**src/rtl/wavelet_pkg.sv**
```systemverilog
// wavelet_pkg: shared constants for the Ricker-wavelet filter bank.
// Optional build macro used by the scheduler: WAVELET_SCHED_DECIM_EN.
package wavelet_pkg;

  localparam logic [1:0] IDLE    = 2'd0;
  localparam logic [1:0] CALC    = 2'd1;
  localparam logic [1:0] CAPTURE = 2'd2;
  localparam logic [1:0] EMIT    = 2'd3;

  localparam int DEF_BITS_PER_ELEM  = 8;
  localparam int DEF_NUM_ELEM       = 9;
  localparam int DEF_NUM_FILTERS    = 4;
  localparam int DEF_SUM_TRUNCATION = 8;
  localparam int DEF_DECIM          = 2;

  function automatic int idx_w(input int n);
    return (n > 1) ? $clog2(n) : 1;
  endfunction

endpackage

```
**src/rtl/wavelet_scheduler_if.sv**
```systemverilog
// wavelet_scheduler_if: sample, tap, fir and result signals of the scheduler.
// slave = scheduler side, master = source/fir/consumer side.
interface wavelet_scheduler_if import wavelet_pkg::*; #(
  parameter int BITS_PER_ELEM  = DEF_BITS_PER_ELEM,
  parameter int NUM_ELEM       = DEF_NUM_ELEM,
  parameter int NUM_FILTERS    = DEF_NUM_FILTERS,
  parameter int SUM_TRUNCATION = DEF_SUM_TRUNCATION
);

  localparam int IW = idx_w(NUM_FILTERS);

  logic signed [BITS_PER_ELEM-1:0]       i_sample;
  logic                                  i_sample_valid;
  logic                                  o_sample_ready;
  logic [NUM_ELEM*BITS_PER_ELEM-1:0]     o_taps;
  logic                                  o_start_calc;
  logic [NUM_FILTERS*SUM_TRUNCATION-1:0] i_wavelets;
  logic [SUM_TRUNCATION-1:0]             o_result;
  logic [IW-1:0]                         o_result_idx;
  logic                                  o_result_valid;
  logic                                  i_result_ready;
  logic                                  o_busy;

  modport slave (
    input  i_sample, i_sample_valid, i_wavelets, i_result_ready,
    output o_sample_ready, o_taps, o_start_calc,
    output o_result, o_result_idx, o_result_valid, o_busy
  );

  modport master (
    output i_sample, i_sample_valid, i_wavelets, i_result_ready,
    input  o_sample_ready, o_taps, o_start_calc,
    input  o_result, o_result_idx, o_result_valid, o_busy
  );

endinterface

```
**src/rtl/wavelet_scheduler_tap_delay_line.sv**
```systemverilog
// tap_delay_line: sample shift register, element 0 = newest,
// with a fill counter saturating at NUM_ELEM.
module tap_delay_line import wavelet_pkg::*; #(
  parameter int BITS_PER_ELEM = DEF_BITS_PER_ELEM,
  parameter int NUM_ELEM      = DEF_NUM_ELEM
) (
  input  logic                              clk,
  input  logic                              rst,
  input  logic                              shift_en,
  input  logic [BITS_PER_ELEM-1:0]          din,
  output logic [NUM_ELEM*BITS_PER_ELEM-1:0] taps,
  output logic                              primed
);

  localparam int FW = $clog2(NUM_ELEM + 1);
  localparam int TW = NUM_ELEM * BITS_PER_ELEM;

  logic [TW-1:0] r_taps;
  logic [FW-1:0] r_fill;

  // shift newest sample into element 0, count accepted samples
  always_ff @(posedge clk) begin
    if (rst) begin
      r_taps <= '0;
      r_fill <= '0;
    end else if (shift_en) begin
      r_taps <= {r_taps[TW-BITS_PER_ELEM-1:0], din};
      if (r_fill != FW'(NUM_ELEM))
        r_fill <= r_fill + 1'b1;
    end
  end

  assign taps   = r_taps;
  // line is full, or becomes full with the shift happening now
  assign primed = (r_fill == FW'(NUM_ELEM)) ||
                  (shift_en && (r_fill == FW'(NUM_ELEM - 1)));

endmodule

```
**src/rtl/wavelet_scheduler.sv**
```systemverilog
// wavelet_scheduler: feeds the fir bank and serialises its outputs.
// Build macro WAVELET_SCHED_DECIM_EN enables 1-in-DECIM calc gating.
module wavelet_scheduler import wavelet_pkg::*; #(
  parameter int BITS_PER_ELEM  = DEF_BITS_PER_ELEM,
  parameter int NUM_ELEM       = DEF_NUM_ELEM,
  parameter int NUM_FILTERS    = DEF_NUM_FILTERS,
  parameter int SUM_TRUNCATION = DEF_SUM_TRUNCATION,
  parameter int DECIM          = DEF_DECIM
) (
  input logic               clk,
  input logic               rst,
  wavelet_scheduler_if.slave bus
);

  localparam int IW = idx_w(NUM_FILTERS);

  logic [1:0]                r_state;
  logic [IW-1:0]             r_idx;
  logic [SUM_TRUNCATION-1:0] r_hold [NUM_FILTERS];

  logic w_accept;
  logic w_primed;
  logic w_gate;
  logic w_last;
  logic w_emit;

  assign w_accept = bus.i_sample_valid && bus.o_sample_ready;
  assign w_last   = (r_idx == IW'(NUM_FILTERS - 1));
  assign w_emit   = !rst && (r_state == EMIT);

  tap_delay_line #(
    .BITS_PER_ELEM (BITS_PER_ELEM),
    .NUM_ELEM      (NUM_ELEM)
  ) u_line (
    .clk      (clk),
    .rst      (rst),
    .shift_en (w_accept),
    .din      (bus.i_sample),
    .taps     (bus.o_taps),
    .primed   (w_primed)
  );

`ifdef WAVELET_SCHED_DECIM_EN
  localparam int DW = (DECIM > 1) ? $clog2(DECIM) : 1;

  logic [DW-1:0] r_dcnt;

  // mod-DECIM count of primed accepted samples
  always_ff @(posedge clk) begin
    if (rst)
      r_dcnt <= '0;
    else if (w_accept && w_primed)
      r_dcnt <= (r_dcnt >= DW'(DECIM - 1)) ? '0 : r_dcnt + 1'b1;
  end

  assign w_gate = (r_dcnt == '0);
`else
  if (DECIM < 1) begin : g_decim_unused
  end

  assign w_gate = 1'b1;
`endif

  // sequencing: accept -> calc pulse -> capture -> emit burst
  always_ff @(posedge clk) begin
    if (rst) begin
      r_state <= IDLE;
      r_idx   <= '0;
    end else begin
      case (r_state)
        IDLE:
          if (w_accept && w_primed && w_gate)
            r_state <= CALC;
        CALC:
          r_state <= CAPTURE;
        CAPTURE: begin
          r_idx   <= '0;
          r_state <= EMIT;
        end
        EMIT:
          if (bus.i_result_ready) begin
            if (w_last)
              r_state <= IDLE;
            else
              r_idx <= r_idx + 1'b1;
          end
        default:
          r_state <= IDLE;
      endcase
    end
  end

  // snapshot every fir output one cycle after the calc pulse
  always_ff @(posedge clk) begin
    if (rst) begin
      for (int k = 0; k < NUM_FILTERS; k++)
        r_hold[k] <= '0;
    end else if (r_state == CAPTURE) begin
      for (int k = 0; k < NUM_FILTERS; k++)
        r_hold[k] <= bus.i_wavelets[k*SUM_TRUNCATION +: SUM_TRUNCATION];
    end
  end

  assign bus.o_sample_ready = !rst && (r_state == IDLE);
  assign bus.o_start_calc   = !rst && (r_state == CALC);
  assign bus.o_busy         = !rst && (r_state != IDLE);
  assign bus.o_result_valid = w_emit;
  assign bus.o_result       = w_emit ? r_hold[r_idx] : '0;
  assign bus.o_result_idx   = w_emit ? r_idx : '0;

endmodule

```
**src/flat_wrapper.sv**
```systemverilog
// flat-port wrapper written by rule: the top's interface ports become plain ports
module wavelet_scheduler_flat import wavelet_pkg::*;
#(
  parameter int BITS_PER_ELEM  = DEF_BITS_PER_ELEM,
  parameter int NUM_ELEM       = DEF_NUM_ELEM,
  parameter int NUM_FILTERS    = DEF_NUM_FILTERS,
  parameter int SUM_TRUNCATION = DEF_SUM_TRUNCATION,
  parameter int DECIM          = DEF_DECIM
)
  (clk, rst, bus_i_sample, bus_i_sample_valid, bus_i_wavelets, bus_i_result_ready, bus_o_sample_ready, bus_o_taps, bus_o_start_calc, bus_o_result, bus_o_result_idx, bus_o_result_valid, bus_o_busy);
  wavelet_scheduler_if #(.BITS_PER_ELEM(BITS_PER_ELEM), .NUM_ELEM(NUM_ELEM), .NUM_FILTERS(NUM_FILTERS), .SUM_TRUNCATION(SUM_TRUNCATION)) bus_i ();
  input logic clk;
  input logic rst;
  input wire logic [$bits(bus_i.i_sample)-1:0] bus_i_sample;
  input wire logic [$bits(bus_i.i_sample_valid)-1:0] bus_i_sample_valid;
  input wire logic [$bits(bus_i.i_wavelets)-1:0] bus_i_wavelets;
  input wire logic [$bits(bus_i.i_result_ready)-1:0] bus_i_result_ready;
  output wire logic [$bits(bus_i.o_sample_ready)-1:0] bus_o_sample_ready;
  output wire logic [$bits(bus_i.o_taps)-1:0] bus_o_taps;
  output wire logic [$bits(bus_i.o_start_calc)-1:0] bus_o_start_calc;
  output wire logic [$bits(bus_i.o_result)-1:0] bus_o_result;
  output wire logic [$bits(bus_i.o_result_idx)-1:0] bus_o_result_idx;
  output wire logic [$bits(bus_i.o_result_valid)-1:0] bus_o_result_valid;
  output wire logic [$bits(bus_i.o_busy)-1:0] bus_o_busy;
  assign bus_i.i_sample = bus_i_sample;
  assign bus_i.i_sample_valid = bus_i_sample_valid;
  assign bus_i.i_wavelets = bus_i_wavelets;
  assign bus_i.i_result_ready = bus_i_result_ready;
  assign bus_o_sample_ready = bus_i.o_sample_ready;
  assign bus_o_taps = bus_i.o_taps;
  assign bus_o_start_calc = bus_i.o_start_calc;
  assign bus_o_result = bus_i.o_result;
  assign bus_o_result_idx = bus_i.o_result_idx;
  assign bus_o_result_valid = bus_i.o_result_valid;
  assign bus_o_busy = bus_i.o_busy;
  wavelet_scheduler #(.BITS_PER_ELEM(BITS_PER_ELEM), .NUM_ELEM(NUM_ELEM), .NUM_FILTERS(NUM_FILTERS), .SUM_TRUNCATION(SUM_TRUNCATION), .DECIM(DECIM)) u_core (.clk(clk), .rst(rst), .bus(bus_i));
endmodule
```
**config.mk**
```make
export PLATFORM = asap7
export DESIGN_NAME = wavelet_scheduler_flat
export DESIGN_NICKNAME = d
export VERILOG_FILES = /design/src/rtl/wavelet_pkg.sv /design/src/rtl/wavelet_scheduler_if.sv /design/src/rtl/wavelet_scheduler_tap_delay_line.sv /design/src/rtl/wavelet_scheduler.sv /design/src/flat_wrapper.sv
export SDC_FILE = /design/constraint.sdc
export NUM_CORES = 1
export LEC_CHECK = 0
export ABC_AREA = 1
export ABC_CLOCK_PERIOD_IN_PS = 310
export BUFFER_PORTS_ARGS = -buffer_cell BUFx4_ASAP7_75t_R
export CAP_MARGIN = 20
export CELL_PAD_IN_SITES_DETAIL_PLACEMENT = 2
export CELL_PAD_IN_SITES_GLOBAL_PLACEMENT = 2
export CORE_UTILIZATION = 31
export CORNER = WC
export DETAILED_ROUTE_END_ITERATION = 12
export PLACE_DENSITY_LB_ADDON = 0.08
export SLEW_MARGIN = 40
export SYNTH_ARGS = -nofsm -noshare
export SYNTH_HDL_FRONTEND = slang
export SYNTH_SLANG_ARGS = --single-unit
```
**constraint.sdc**
```tcl
# times in ps, capacitances in fF
create_clock -name clk -period 310 [get_ports clk]
set_input_delay 31 -clock clk [delete_from_list [all_inputs] [get_ports clk]]
set_output_delay 31 -clock clk [all_outputs]
set_load 1 [all_outputs]
```
==> results of run 1 <==
[power breakdown]
part	switching, mW	internal, mW	leakage [nW]
Clock	0.176	0.227	105
Sequential	0.0103	0.361	302
Combinational	0.0584	0.0839	1260
[cell type report]
type                    count  area share, %
repair buffers            397          32.09
flip-flops and latches    114          29.60
multi-input cells         263          25.59
inverters                 118          4.738
clock buffers              18          3.388
well taps                 110          2.856
clock inverters            14          1.688
repair inverters            1        0.05193
[cells in the mapped netlist]
library cell,instances
INVx1_ASAP7_75t_R,115
DFFHQNx1_ASAP7_75t_R,114
AO21x1_ASAP7_75t_R,98
AOI21x1_ASAP7_75t_R,86
AO22x2_ASAP7_75t_R,30
BUFx2_ASAP7_75t_R,19
NAND2x1_ASAP7_75t_R,12
OAI21x1_ASAP7_75t_R,10
BUFx3_ASAP7_75t_R,8
NOR2x1_ASAP7_75t_R,8
BUFx6f_ASAP7_75t_R,6
AND2x2_ASAP7_75t_R,4
AND3x1_ASAP7_75t_R,3
INVx2_ASAP7_75t_R,3
AO22x1_ASAP7_75t_R,2
OA21x2_ASAP7_75t_R,2
XOR2x2_ASAP7_75t_R,2
AOI22x1_ASAP7_75t_R,1
BUFx4f_ASAP7_75t_R,1
NAND2x2_ASAP7_75t_R,1
NAND3x2_ASAP7_75t_R,1
NOR2x2_ASAP7_75t_R,1
NOR3x1_ASAP7_75t_R,1
OR3x1_ASAP7_75t_R,1
[kinds of logic after synthesis]
group	count (synthesis)	synth area share (%)
AO/OA/AOI/OAI	229	35.47
buffers and inverters	152	11.87
flip-flops	114	47.63
AND/OR/NAND/NOR	32	4.575
XOR/XNOR	2	0.4596
[registers in the layout, indices dropped and copies added, names as in the netlist, named ones only]
name and cells:
u_core.r_hold 32, u_core.r_idx 2, u_core.r_state 2, u_core.u_line.r_fill 4, u_core.u_line.taps 72
[per-stage QoR]
step | instances | power, mW | hold WS (ps)
2_1_floorplan | 529 | 0.4382 | 41.25
3_3_place_gp | 763 | 0.4807 | 78.42
3_5_place_dp | 763 | 0.4818 | 79.07
4_1_cts | 904 | 0.8976 | 0.1068
5_1_grt | 1035 | 0.9456 | 1.156
6_report | 1035 | 0.9182 | 6.805
[final timing paths]
| check | endpoint | depth (start not counted) | slack [ps] |
|---|---|---|---|
| worst max register to register | u_core.u_line.r_fill[0] | 7 | -79 |
| worst min register to register | u_core.u_line.taps[7] | 1 | 83 |
| worst min-delay path | u_core.r_hold[0][5] | 4 | 7 |
| worst max-delay path | bus_o_result[0] | 6 | -123 |
[repair_timing]
| item | 4_1_cts | 5_1_grt |
|---|---|---|
| endpoints found under the setup margin | 187 | 199 |
| resized for setup | 82 | 52 |
| cloned | 5 | 3 |
| pin swaps | 3 | 9 |
| setup buffers | 14 | 108 |
| hold buffers | 91 | 23 |
| endpoints found under the hold margin | 42 | 23 |
[layer usage]
| metal | vias to the layer above | GRT usage (%) |
|---|---|---|
| M6 | 0 | 0 |
| M5 | 0 | 2.422 |
| M7 | - | 0 |
| M3 | 232 | 15.55 |
| M4 | 84 | 3.190 |
| M1 | 2479 | - |
| M2 | 3216 | 17.39 |
[worst reg2reg max path: cells and delay by family, from the launching register on]
| family | cells | stage delay (ps) |
|---|---|---|
| flip-flops | 1 | 91 |
| buffers and inverters | 3 | 135 |
| AND/OR/NAND/NOR | 3 | 101 |
| AO/OA/AOI/OAI | 1 | 41 |
==> metrics.log, run 1 <==
[metrics] number of global-route vias before repair: 5785
[metrics] Tightest Pin Transition: around 130 ps
[metrics] total of buffers placed on input and output ports: approximately 130
[metrics] worst rel slew slack: between 50% and 60%
[metrics] slowest cell on the critical path: DFFHQNx1_ASAP7_75t_R
[metrics] routed wl M3: ~1100 µm
[metrics] cell area power density: roughly 8200 nW/µm²
[metrics] Yosys top cell area share: between 40% and 50%
[metrics] clk buf depth: 2
[metrics] cells taking the most area after synthesis: DFFHQNx1_ASAP7_75t_R 48%, AOI21x1_ASAP7_75t_R 14%, AO21x1_ASAP7_75t_R 12%, INVx1_ASAP7_75t_R 7.2%, AO22x2_ASAP7_75t_R 6.3%
[metrics] final core occ: between 50% and 60%
[metrics] die boundary height: between 15 and 20 µm
[metrics] clk sink count: roughly 110
[metrics] maximum fanout along the worst path: 5
[metrics] CTS clk-pin slew, worst paths: 24 ps
[metrics] post-route standard cell area excluding fillers: 112.3 µm²
[metrics] count of cell types in the netlist: 24
[metrics] number of DRC markers in iteration 0: 85
[metrics] Post-DRT Antenna Nets: 0
[metrics] Detail Route M4 WL: about 130 µm
[metrics] area taken by multi-input logic gates: approximately 29 µm²
[metrics] H-tree depth reported by CTS: 4
[metrics] routability cong.: 0.5190
[metrics] highest clock rate: roughly 2300 MHz
[metrics] detailed-route wire length per cell: 1.998 µm
[metrics] wire length of the first global-routing pass: around 2900 µm
[metrics] share of post-route cells with drive strength above 1: 52.54%
[metrics] static leakage: approximately 1700 nW
[metrics] core footprint: about 220 µm²
[metrics] antenna diode instance count: 0
[metrics] shortest clock period the worst path allows after layout: approximately 430 ps
[metrics] area of the die: between 200 and 300 µm²
[metrics] unrepaired setup endpoints after global routing: yes
[metrics] insertion delay of the later-clocked pin in the worst-skew pair: about 120 ps
[metrics] average via count per standard cell: roughly 5.8
[metrics] Layout Nets: roughly 960
[metrics] Buf/Inv on CP: 3
[metrics] synthesized netlist cell count: roughly 530
[metrics] clock buffer count from CTS: 17
[metrics] uppermost metal layer occupied by signal nets: M5
[metrics] most used cells in the layout excluding fill and tap cells: 227 x BUFx2_ASAP7_75t_R, 114 x DFFHQNx1_ASAP7_75t_R, 109 x INVx1_ASAP7_75t_R
[metrics] final worst-path cycle share: 139.5%
[metrics] crit-path leading delay family: buffers and inverters
[metrics] Hold Vio Cnt, Final: 0
[metrics] number of inserted filler cells in the final layout: between 1500 and 2000
[metrics] outcome: complete, but fails checks
[metrics] Reg area: 33.24 µm²
[metrics] setup TNS after final layout: -8302 ps
[metrics] endpoint kind of the worst setup timing path: output port
[metrics] cell taking the most area after synthesis: DFFHQNx1_ASAP7_75t_R
[metrics] Avg Inst Size Synth: between 0.1 and 0.15 µm²
[metrics] Std-Cell Rows: 55
[metrics] DR DRC count: 0
[metrics] clock tree from TritonCTS: built
[metrics] netlist area before placement: 69.79 µm²
[metrics] Hold Crit Class: in -> reg
[metrics] CP cell instances: BUFx6f > BUFx6f > AO21x1 > AO21x1 > AOI21x1 > BUFx4f
[metrics] Pre-Repair DR Iteration Count: 4
[metrics] Die W: ~17 µm
[metrics] max-slew violations: 0
[metrics] GR Overflow Total: 0
[metrics] fin worst setup slack: -122.5 ps
[metrics] failing checks: negative setup slack
[metrics] total placed instance area: 86.05 µm²
[metrics] warnings from Yosys: 1
[metrics] most frequent standard cell in the layout excluding fill and tap cells: BUFx2_ASAP7_75t_R
[metrics] critical hold path startpoint: bus_i_wavelets[5]
[metrics] Crit path largest cell delay: between 80 and 90 ps
[metrics] total detailed-routing wirelength: between 2000 and 2500 µm
[metrics] worst setup slack before clock tree synthesis: -21.72 ps
[metrics] part of the Yosys area used for sequential elements: 47.63%
[metrics] Worst R2R Start: u_core.r_state[1]
[metrics] DP HPWL: ~1200 µm
[metrics] total number of vias: roughly 6000
[metrics] Total Routing Usage GR: between 7 and 8%
[metrics] final count of negative-setup-slack endpoints: 127
[metrics] number of storage elements in the synthesis netlist: about 110
[metrics] nature of the critical path startpoint: register
[metrics] Top Ports: 130
[metrics] Synthesized Nets: 573
[metrics] Data required, critical path: ~280 ps
[metrics] Synth-to-Final Area Change: 60.92%
[metrics] Worst Skew: roughly 8.3 ps
[metrics] largest net degree at the start of global routing: slightly below 60
[metrics] initial cell density of the core: between 30% and 40%
[metrics] number of violations of the max-capacitance limit: 0
[metrics] Worst Setup Path Type: reg -> out
[metrics] CTS root buf: BUFx4_ASAP7_75t_R
[metrics] arrival time of the worst setup path: between 400 and 500 ps
[metrics] Peak supply drop: around 0.0036 V
[metrics] M2 Routed Length: roughly 810 µm
Note: power is estimated with default switching activity, not from simulation.
==> run 2: changes to the inputs <==
- ABC_CLOCK_PERIOD_IN_PS: 310 -> 481
- BUFFER_PORTS_ARGS: -buffer_cell BUFx4_ASAP7_75t_R -> -buffer_cell BUFx3_ASAP7_75t_R
- CORE_UTILIZATION: 31 -> 35
- SKIP_CTS_REPAIR_TIMING: unset -> 1
- clock period: 310 -> 481 ps (I/O delays scaled with it)
==> run 2 against run 1 <==
Against the previous run: the flow now finishes without violations; sequential share of layout area increased by 4.9 points; critical path depth decreased by 1; critical path type unchanged; global-route usage down 0.55 points.
==> metrics.log, run 2 (same netlist as run 1, synthesis figures left out) <==
[metrics] M4 track demand over resource: 3.135% (-0.055 points)
[metrics] cell area power density: 6486 nW/µm² (-21%)
[metrics] static leakage: 1336 nW (-20%)
[metrics] final worst-path cycle share: between 90% and 100%
[metrics] Worst Setup Path Type: reg -> out
[metrics] insertion delay of the later-clocked pin in the worst-skew pair: 121 ps (-3 ps)
[metrics] detailed-route wire length per cell: 1.908 µm (-4.5%)
[metrics] Hold Crit Class: in -> reg
[metrics] core footprint: 197.9 µm² (-11%)
[metrics] register share of total power: 38.7% (-1.8 points)
[metrics] share of post-route cells with drive strength above 1: 41.62% (-11 points)
[metrics] peak-usage layer in the global routing report: M2
[metrics] number of DRC markers in iteration 0: 61 (-28%)
[metrics] Total Routing Usage GR: 7.329% (-0.55 points)
[metrics] nature of the critical path startpoint: register
[metrics] Peak supply drop: 0.002267 V (-37%)
[metrics] Die W: 16.12 µm (-5.2%)
[metrics] CTS clk-pin slew, worst paths: 24 ps (about the same)
[metrics] largest net degree at the start of global routing: 68 (+17%)
[metrics] maximum fanout along the worst path: 9 (+4)
[metrics] DP HPWL: 1099 µm (-5.5%)
[metrics] total of buffers placed on input and output ports: 129 (unchanged)
[metrics] shortest clock period the worst path allows after layout: roughly 460 ps
[metrics] slowest cell on the critical path: DFFHQNx2_ASAP7_75t_R
[metrics] number of inserted filler cells in the final layout: 1339 (-11%)
[metrics] clock tree from TritonCTS: built
[metrics] Post-DRT Antenna Nets: 0 (unchanged)
[metrics] number of global-route vias before repair: 5086 (-12%)
[metrics] clock buffer count from CTS: 17 (unchanged)
[metrics] worst rel slew slack: 50.96% (-8.2 points)
[metrics] clock share of power: 51.0% (+7.1 points)
[metrics] net switching power: 148.9 µW (-39%)
[metrics] Synth-to-Final Area Change: 38.31%
[metrics] area of the die: 259.9 µm² (-10%)
[metrics] Top Ports: 130 (unchanged)
[metrics] smallest hold slack: 5.335 ps (-1.469 ps)
[metrics] setup TNS after final layout: 0 ps (+8302 ps)
[metrics] grt M3 use: 13.48% (-2.1 points)
[metrics] max-slew violations: 0 (unchanged)
[metrics] final count of negative-setup-slack endpoints: 0 (-100%)
[metrics] combinational group share of total power: 10.3% (-5.3 points)
[metrics] H-tree depth reported by CTS: 4 (unchanged)
[metrics] CTS root buf: BUFx4_ASAP7_75t_R
[metrics] Tightest Pin Transition: 156.9 ps (+26.20 ps)
[metrics] unrepaired setup endpoints after global routing: no
[metrics] Buf/Inv on CP: 2 (-1)
[metrics] Crit path largest cell delay: 117 ps (+35 ps)
[metrics] die boundary height: 16.12 µm (-5.2%)
[metrics] clk buf depth: 2 (unchanged)
[metrics] total number of vias: 5165 (-14%)
[metrics] antenna diode instance count: 0 (unchanged)
[metrics] Worst Skew: 8.021 ps (-0.3038 ps)
[metrics] DR DRC count: 0 (unchanged)
[metrics] average via count per standard cell: 5.950 (+2.5%)
[metrics] most used cells in the layout excluding fill and tap cells: 132 x BUFx3_ASAP7_75t_R, 113 x INVx1_ASAP7_75t_R, 112 x DFFHQNx1_ASAP7_75t_R
[metrics] routability cong.: 0.5213 (+0.44%)
[metrics] clk sink count: 114 (unchanged)
[metrics] total detailed-routing wirelength: 1656 µm (-20%)
[metrics] wire length of the first global-routing pass: 2466 µm (-15%)
[metrics] crit-path leading delay family: flip-flops
[metrics] Std-Cell Rows: 52 (-5.5%)
[metrics] M2 demand-to-capacity share in global routing: 16.66% (-0.73 points)
[metrics] CP cell instances: INVx2 > AO21x1 > AO21x1 > AOI21x1 > BUFx3
[metrics] flip-flop count of the largest register, all copies and words added: 72 (unchanged)
[metrics] Int Pwr: 475.9 µW (-29%)
[metrics] Hold Vio Cnt, Final: 0 (unchanged)
[metrics] switching part of the total: 23.78% (-2.9 points)
[metrics] most frequent standard cell in the layout excluding fill and tap cells: BUFx3_ASAP7_75t_R
[metrics] number of violations of the max-capacitance limit: 0 (unchanged)
[metrics] Pre-Repair DR Iteration Count: 2 (-2)
[metrics] Data required, critical path: 433 ps (+154 ps)
[metrics] endpoint kind of the worst setup timing path: output port
[metrics] Layout Nets: 795 (-17%)
[metrics] arrival time of the worst setup path: 415 ps (+13 ps)
[metrics] outcome: completed
[metrics] cell mode on critical path: AO21x1_ASAP7_75t_R
[metrics] GR Overflow Total: 0 (unchanged)
[metrics] highest clock rate: about 2200 MHz
[metrics] initial cell density of the core: 35.27% (+3.8 points)
[run 2: path summary, 6_finish.rpt]
path	from	to	slack, ps	cells past startpoint
worst max-delay path	register	bus_o_result[4]	18	5
worst min-delay path	bus_i_sample_valid	u_core.u_line.taps[5]	5	4
worst max register to register	u_core.r_state[1]	u_core.u_line.taps[40]	73	5
worst min register to register	u_core.u_line.taps[65]	u_core.u_line.taps[65]	77	1
[run 2: final cells by class]
type                       instances  area (µm²)  area share (%)
clock buffer                      22       5.555           5.754
clock inverter                    10       1.545           1.601
tap                              104       3.033           3.142
timing repair buffer             237       19.54           20.24
multi-input combinational        263       28.33           29.35
inverter                         118       5.263           5.452
sequential                       114       33.27           34.47
[run 2: metal layers]
| layer | routed length [µm] | vias to the layer above |
|---|---|---|
| M2 | 688 | 2725 |
| M6 | 0 | 0 |
| M1 | - | 2157 |
| M5 | 72 | 0 |
| M7 | 0 | - |
| M4 | 113 | 79 |
| M3 | 782 | 204 |
[run 2: worst register-to-register path: cells and delay by family (launching register included)]
kind / cells / stage delay [ps]
DFF: 1 / 104
AOI/OAI and AO/OA: 1 / 53
buffers and inverters: 2 / 140
and+or+nand+nor: 2 / 97
[run 2: stage by stage]
| step | utilization, % | worst slack (ps) | cells | total power, mW | cell area (µm²) |
|---|---|---|---|---|---|
| after detailed placement | 41.44 | 90.64 | 737 | 0.3059 | 82.00 |
| final | 48.78 | 18.37 | 868 | 0.6261 | 96.53 |
| after global placement | 41.44 | 95.03 | 737 | 0.3051 | 82.00 |
| after CTS | 45.03 | -41.16 | 769 | 0.6225 | 89.10 |
| after floorplan | - | 139.4 | 529 | 0.2823 | 69.79 |
| after global routing | 48.78 | 0.1222 | 868 | 0.6435 | 96.53 |
[run 2: power groups by stage]
stage          clock (mW)  sequential (mW)  combinational [mW]
3_3_place_gp            0            0.249              0.0559
5_1_grt             0.332            0.243              0.0688
6_report            0.320            0.242              0.0646
2_1_floorplan           0            0.248              0.0345
3_5_place_dp            0            0.249              0.0564
4_1_cts             0.324            0.242              0.0566
==> run 3: changes to the inputs <==
- GPL_ROUTABILITY_DRIVEN: unset -> 0
- RECOVER_POWER: unset -> 25
==> run 3 against run 2 <==
Against the previous run: hold slack better by 2.5 ps; clock power about the same; power shrank 0.34%; count of clock-buffer cells in the layout did not move; die area stayed put; cell count is the same; setup slack better by 0.20 ps; via count rose by 0.14%; sequential power about the same; combinational power is 3.6% lower; clock skew hardly changed.
==> metrics.log, run 3 (same netlist as run 1, synthesis figures left out) <==
[metrics] outcome: completed
[metrics] Hold Vio Cnt, Final: 0 (unchanged)
[metrics] largest net degree at the start of global routing: 68 (unchanged)
[metrics] most used cells in the layout excluding fill and tap cells: 144 x BUFx2_ASAP7_75t_R, 113 x INVx1_ASAP7_75t_R, 112 x DFFHQNx1_ASAP7_75t_R
[metrics] endpoint kind of the worst setup timing path: output port
[metrics] arrival time of the worst setup path: 414 ps (about the same)
[metrics] number of violations of the max-capacitance limit: 0 (unchanged)
[metrics] Worst Setup Path Type: reg -> out
[metrics] cell mode on critical path: AO21x1_ASAP7_75t_R
[metrics] CTS root buf: BUFx4_ASAP7_75t_R
[metrics] total number of vias: 5172 (+0.14%)
[metrics] clock tree from TritonCTS: built
[metrics] slowest cell on the critical path: DFFHQNx2_ASAP7_75t_R
[metrics] maximum fanout along the worst path: 9 (unchanged)
[metrics] initial cell density of the core: 35.27% (unchanged)
[metrics] clk sink count: 114 (unchanged)
[metrics] highest clock rate: 2162 MHz (about the same)
[metrics] shortest clock period the worst path allows after layout: 462.4 ps (-0.2036 ps)
[metrics] core footprint: 197.9 µm² (unchanged)
[metrics] crit-path leading delay family: flip-flops
[metrics] Std-Cell Rows: 52 (unchanged)
[metrics] Total Routing Usage GR: 7.329% (unchanged)
[metrics] max-slew violations: 0 (unchanged)
[metrics] total of buffers placed on input and output ports: 129 (unchanged)
[metrics] antenna diode instance count: 0 (unchanged)
[metrics] CTS clk-pin slew, worst paths: 24 ps (about the same)
[metrics] DR DRC count: 0 (unchanged)
[metrics] DP HPWL: 1099 µm (unchanged)
[metrics] final count of negative-setup-slack endpoints: 0 (unchanged)
[metrics] flip-flop count of the largest register, all copies and words added: 72 (unchanged)
[metrics] Top Ports: 130 (unchanged)
[metrics] Pre-Repair DR Iteration Count: 2 (unchanged)
[metrics] Data required, critical path: 433 ps (about the same)
[metrics] Hold Crit Class: in -> reg
[metrics] Tightest Pin Transition: 207.3 ps (+50.37 ps)
[metrics] nature of the critical path startpoint: register
[metrics] area of the die: 259.9 µm² (unchanged)
[metrics] most frequent standard cell in the layout excluding fill and tap cells: BUFx2_ASAP7_75t_R
[metrics] average via count per standard cell: 5.959 (+0.14%)
[metrics] Layout Nets: 795 (unchanged)
[metrics] Post-DRT Antenna Nets: 0 (unchanged)
[metrics] Die W: 16.12 µm (unchanged)
[metrics] final core occ: 48.36% (-0.42 points)
[metrics] detailed-route wire length per cell: 1.911 µm (+0.18%)
[metrics] Buf/Inv on CP: 2 (unchanged)
[metrics] static leakage: 1296 nW (-2.9%)
[metrics] Worst Skew: 8.004 ps (-0.01679 ps)
[metrics] final worst-path cycle share: 96.14% (about the same)
[metrics] GR Overflow Total: 0 (unchanged)
[metrics] number of global-route vias before repair: 5086 (unchanged)
[metrics] Peak supply drop: 0.002262 V (-0.23%)
[metrics] clock buffer count from CTS: 17 (unchanged)
[metrics] insertion delay of the later-clocked pin in the worst-skew pair: 121 ps (about the same)
[metrics] clk buf depth: 2 (unchanged)
[metrics] cell area power density: 6520 nW/µm² (+0.53%)
[metrics] total detailed-routing wirelength: 1659 µm (+0.18%)
[metrics] H-tree depth reported by CTS: 4 (unchanged)
[metrics] CP cell instances: INVx2 > AO21x1 > AO21x1 > AOI21x1 > BUFx3
[metrics] share of post-route cells with drive strength above 1: 41.36% (-0.26 points)
[metrics] Synth-to-Final Area Change: 37.12%
[metrics] total power after layout: 624.0 µW (-0.34%)
[metrics] worst rel slew slack: 35.22% (-16 points)
[metrics] number of DRC markers in iteration 0: 60 (-1.6%)
[metrics] Crit path largest cell delay: 117 ps (about the same)
[metrics] wire length of the first global-routing pass: 2466 µm (unchanged)
[metrics] die boundary height: 16.12 µm (unchanged)
[metrics] unrepaired setup endpoints after global routing: no
[run 3: cell count changes in the layout (fill, tap and decap cells not counted)]
cell                 delta
NAND3x2_ASAP7_75t_R     -1
BUFx3_ASAP7_75t_R      -44
NAND3x1_ASAP7_75t_R     +1
NAND2x2_ASAP7_75t_R     -1
NAND2x1_ASAP7_75t_R     +1
BUFx2_ASAP7_75t_R      +44
[run 3: worst reg2reg max path: cells and delay by family, from the launching register on]
kind | cells | stage delay, ps
flops | 1 | 104
compound gates | 1 | 56
simple gates | 2 | 129
buf+inv | 2 | 150
[run 3: layout make-up]
cell class	instances	area (µm²)
clock buffer	22	5.555
clock inverter	10	1.545
fill	1348	102.2
inverter	118	5.263
multi-input combinational	263	28.14
sequential	114	33.27
tap	104	3.033
timing repair buffer	237	18.90
[run 3: power breakdown]
part / switching (mW) / internal [mW] / total [mW]
clock network: 0.112 / 0.208 / 0.320
registers: 0.00897 / 0.233 / 0.242
logic: 0.0281 / 0.0334 / 0.0623
[run 3: routing by layer]
layer | up-vias | global-route usage [%] | routed length (µm)
M7 | - | 0 | 0
M6 | 0 | 0 | 0
M5 | 0 | 2.773 | 71
M4 | 79 | 3.135 | 112
M3 | 202 | 13.48 | 787
M2 | 2733 | 16.66 | 687
M1 | 2158 | - | -
[run 3: per-stage QoR]
step	hold WS, ps	instances	worst slack [ps]	area, µm²	setup TNS (ps)
floorplan	58.38	529	139.4	69.79	0
global placement	78.26	737	95.03	82.00	0
detailed placement	78.46	737	90.64	82.00	0
CTS	-50.61	769	-41.16	89.10	-323.8
global route	-0.1143	868	0.1222	95.70	0
finish	7.817	868	18.57	95.70	0
[run 3: worst paths after layout]
| check | cells after the start | startpoint | slack [ps] | endpoint |
|---|---|---|---|---|
| max | 5 | register | 19 | bus_o_result[4] |
| min | 4 | bus_i_wavelets[28] | 8 | u_core.r_hold[3][4] |
| max reg2reg | 5 | u_core.r_state[1] | 29 | u_core.u_line.taps[40] |
| min reg2reg | 1 | u_core.u_line.taps[65] | 77 | u_core.u_line.taps[65] |
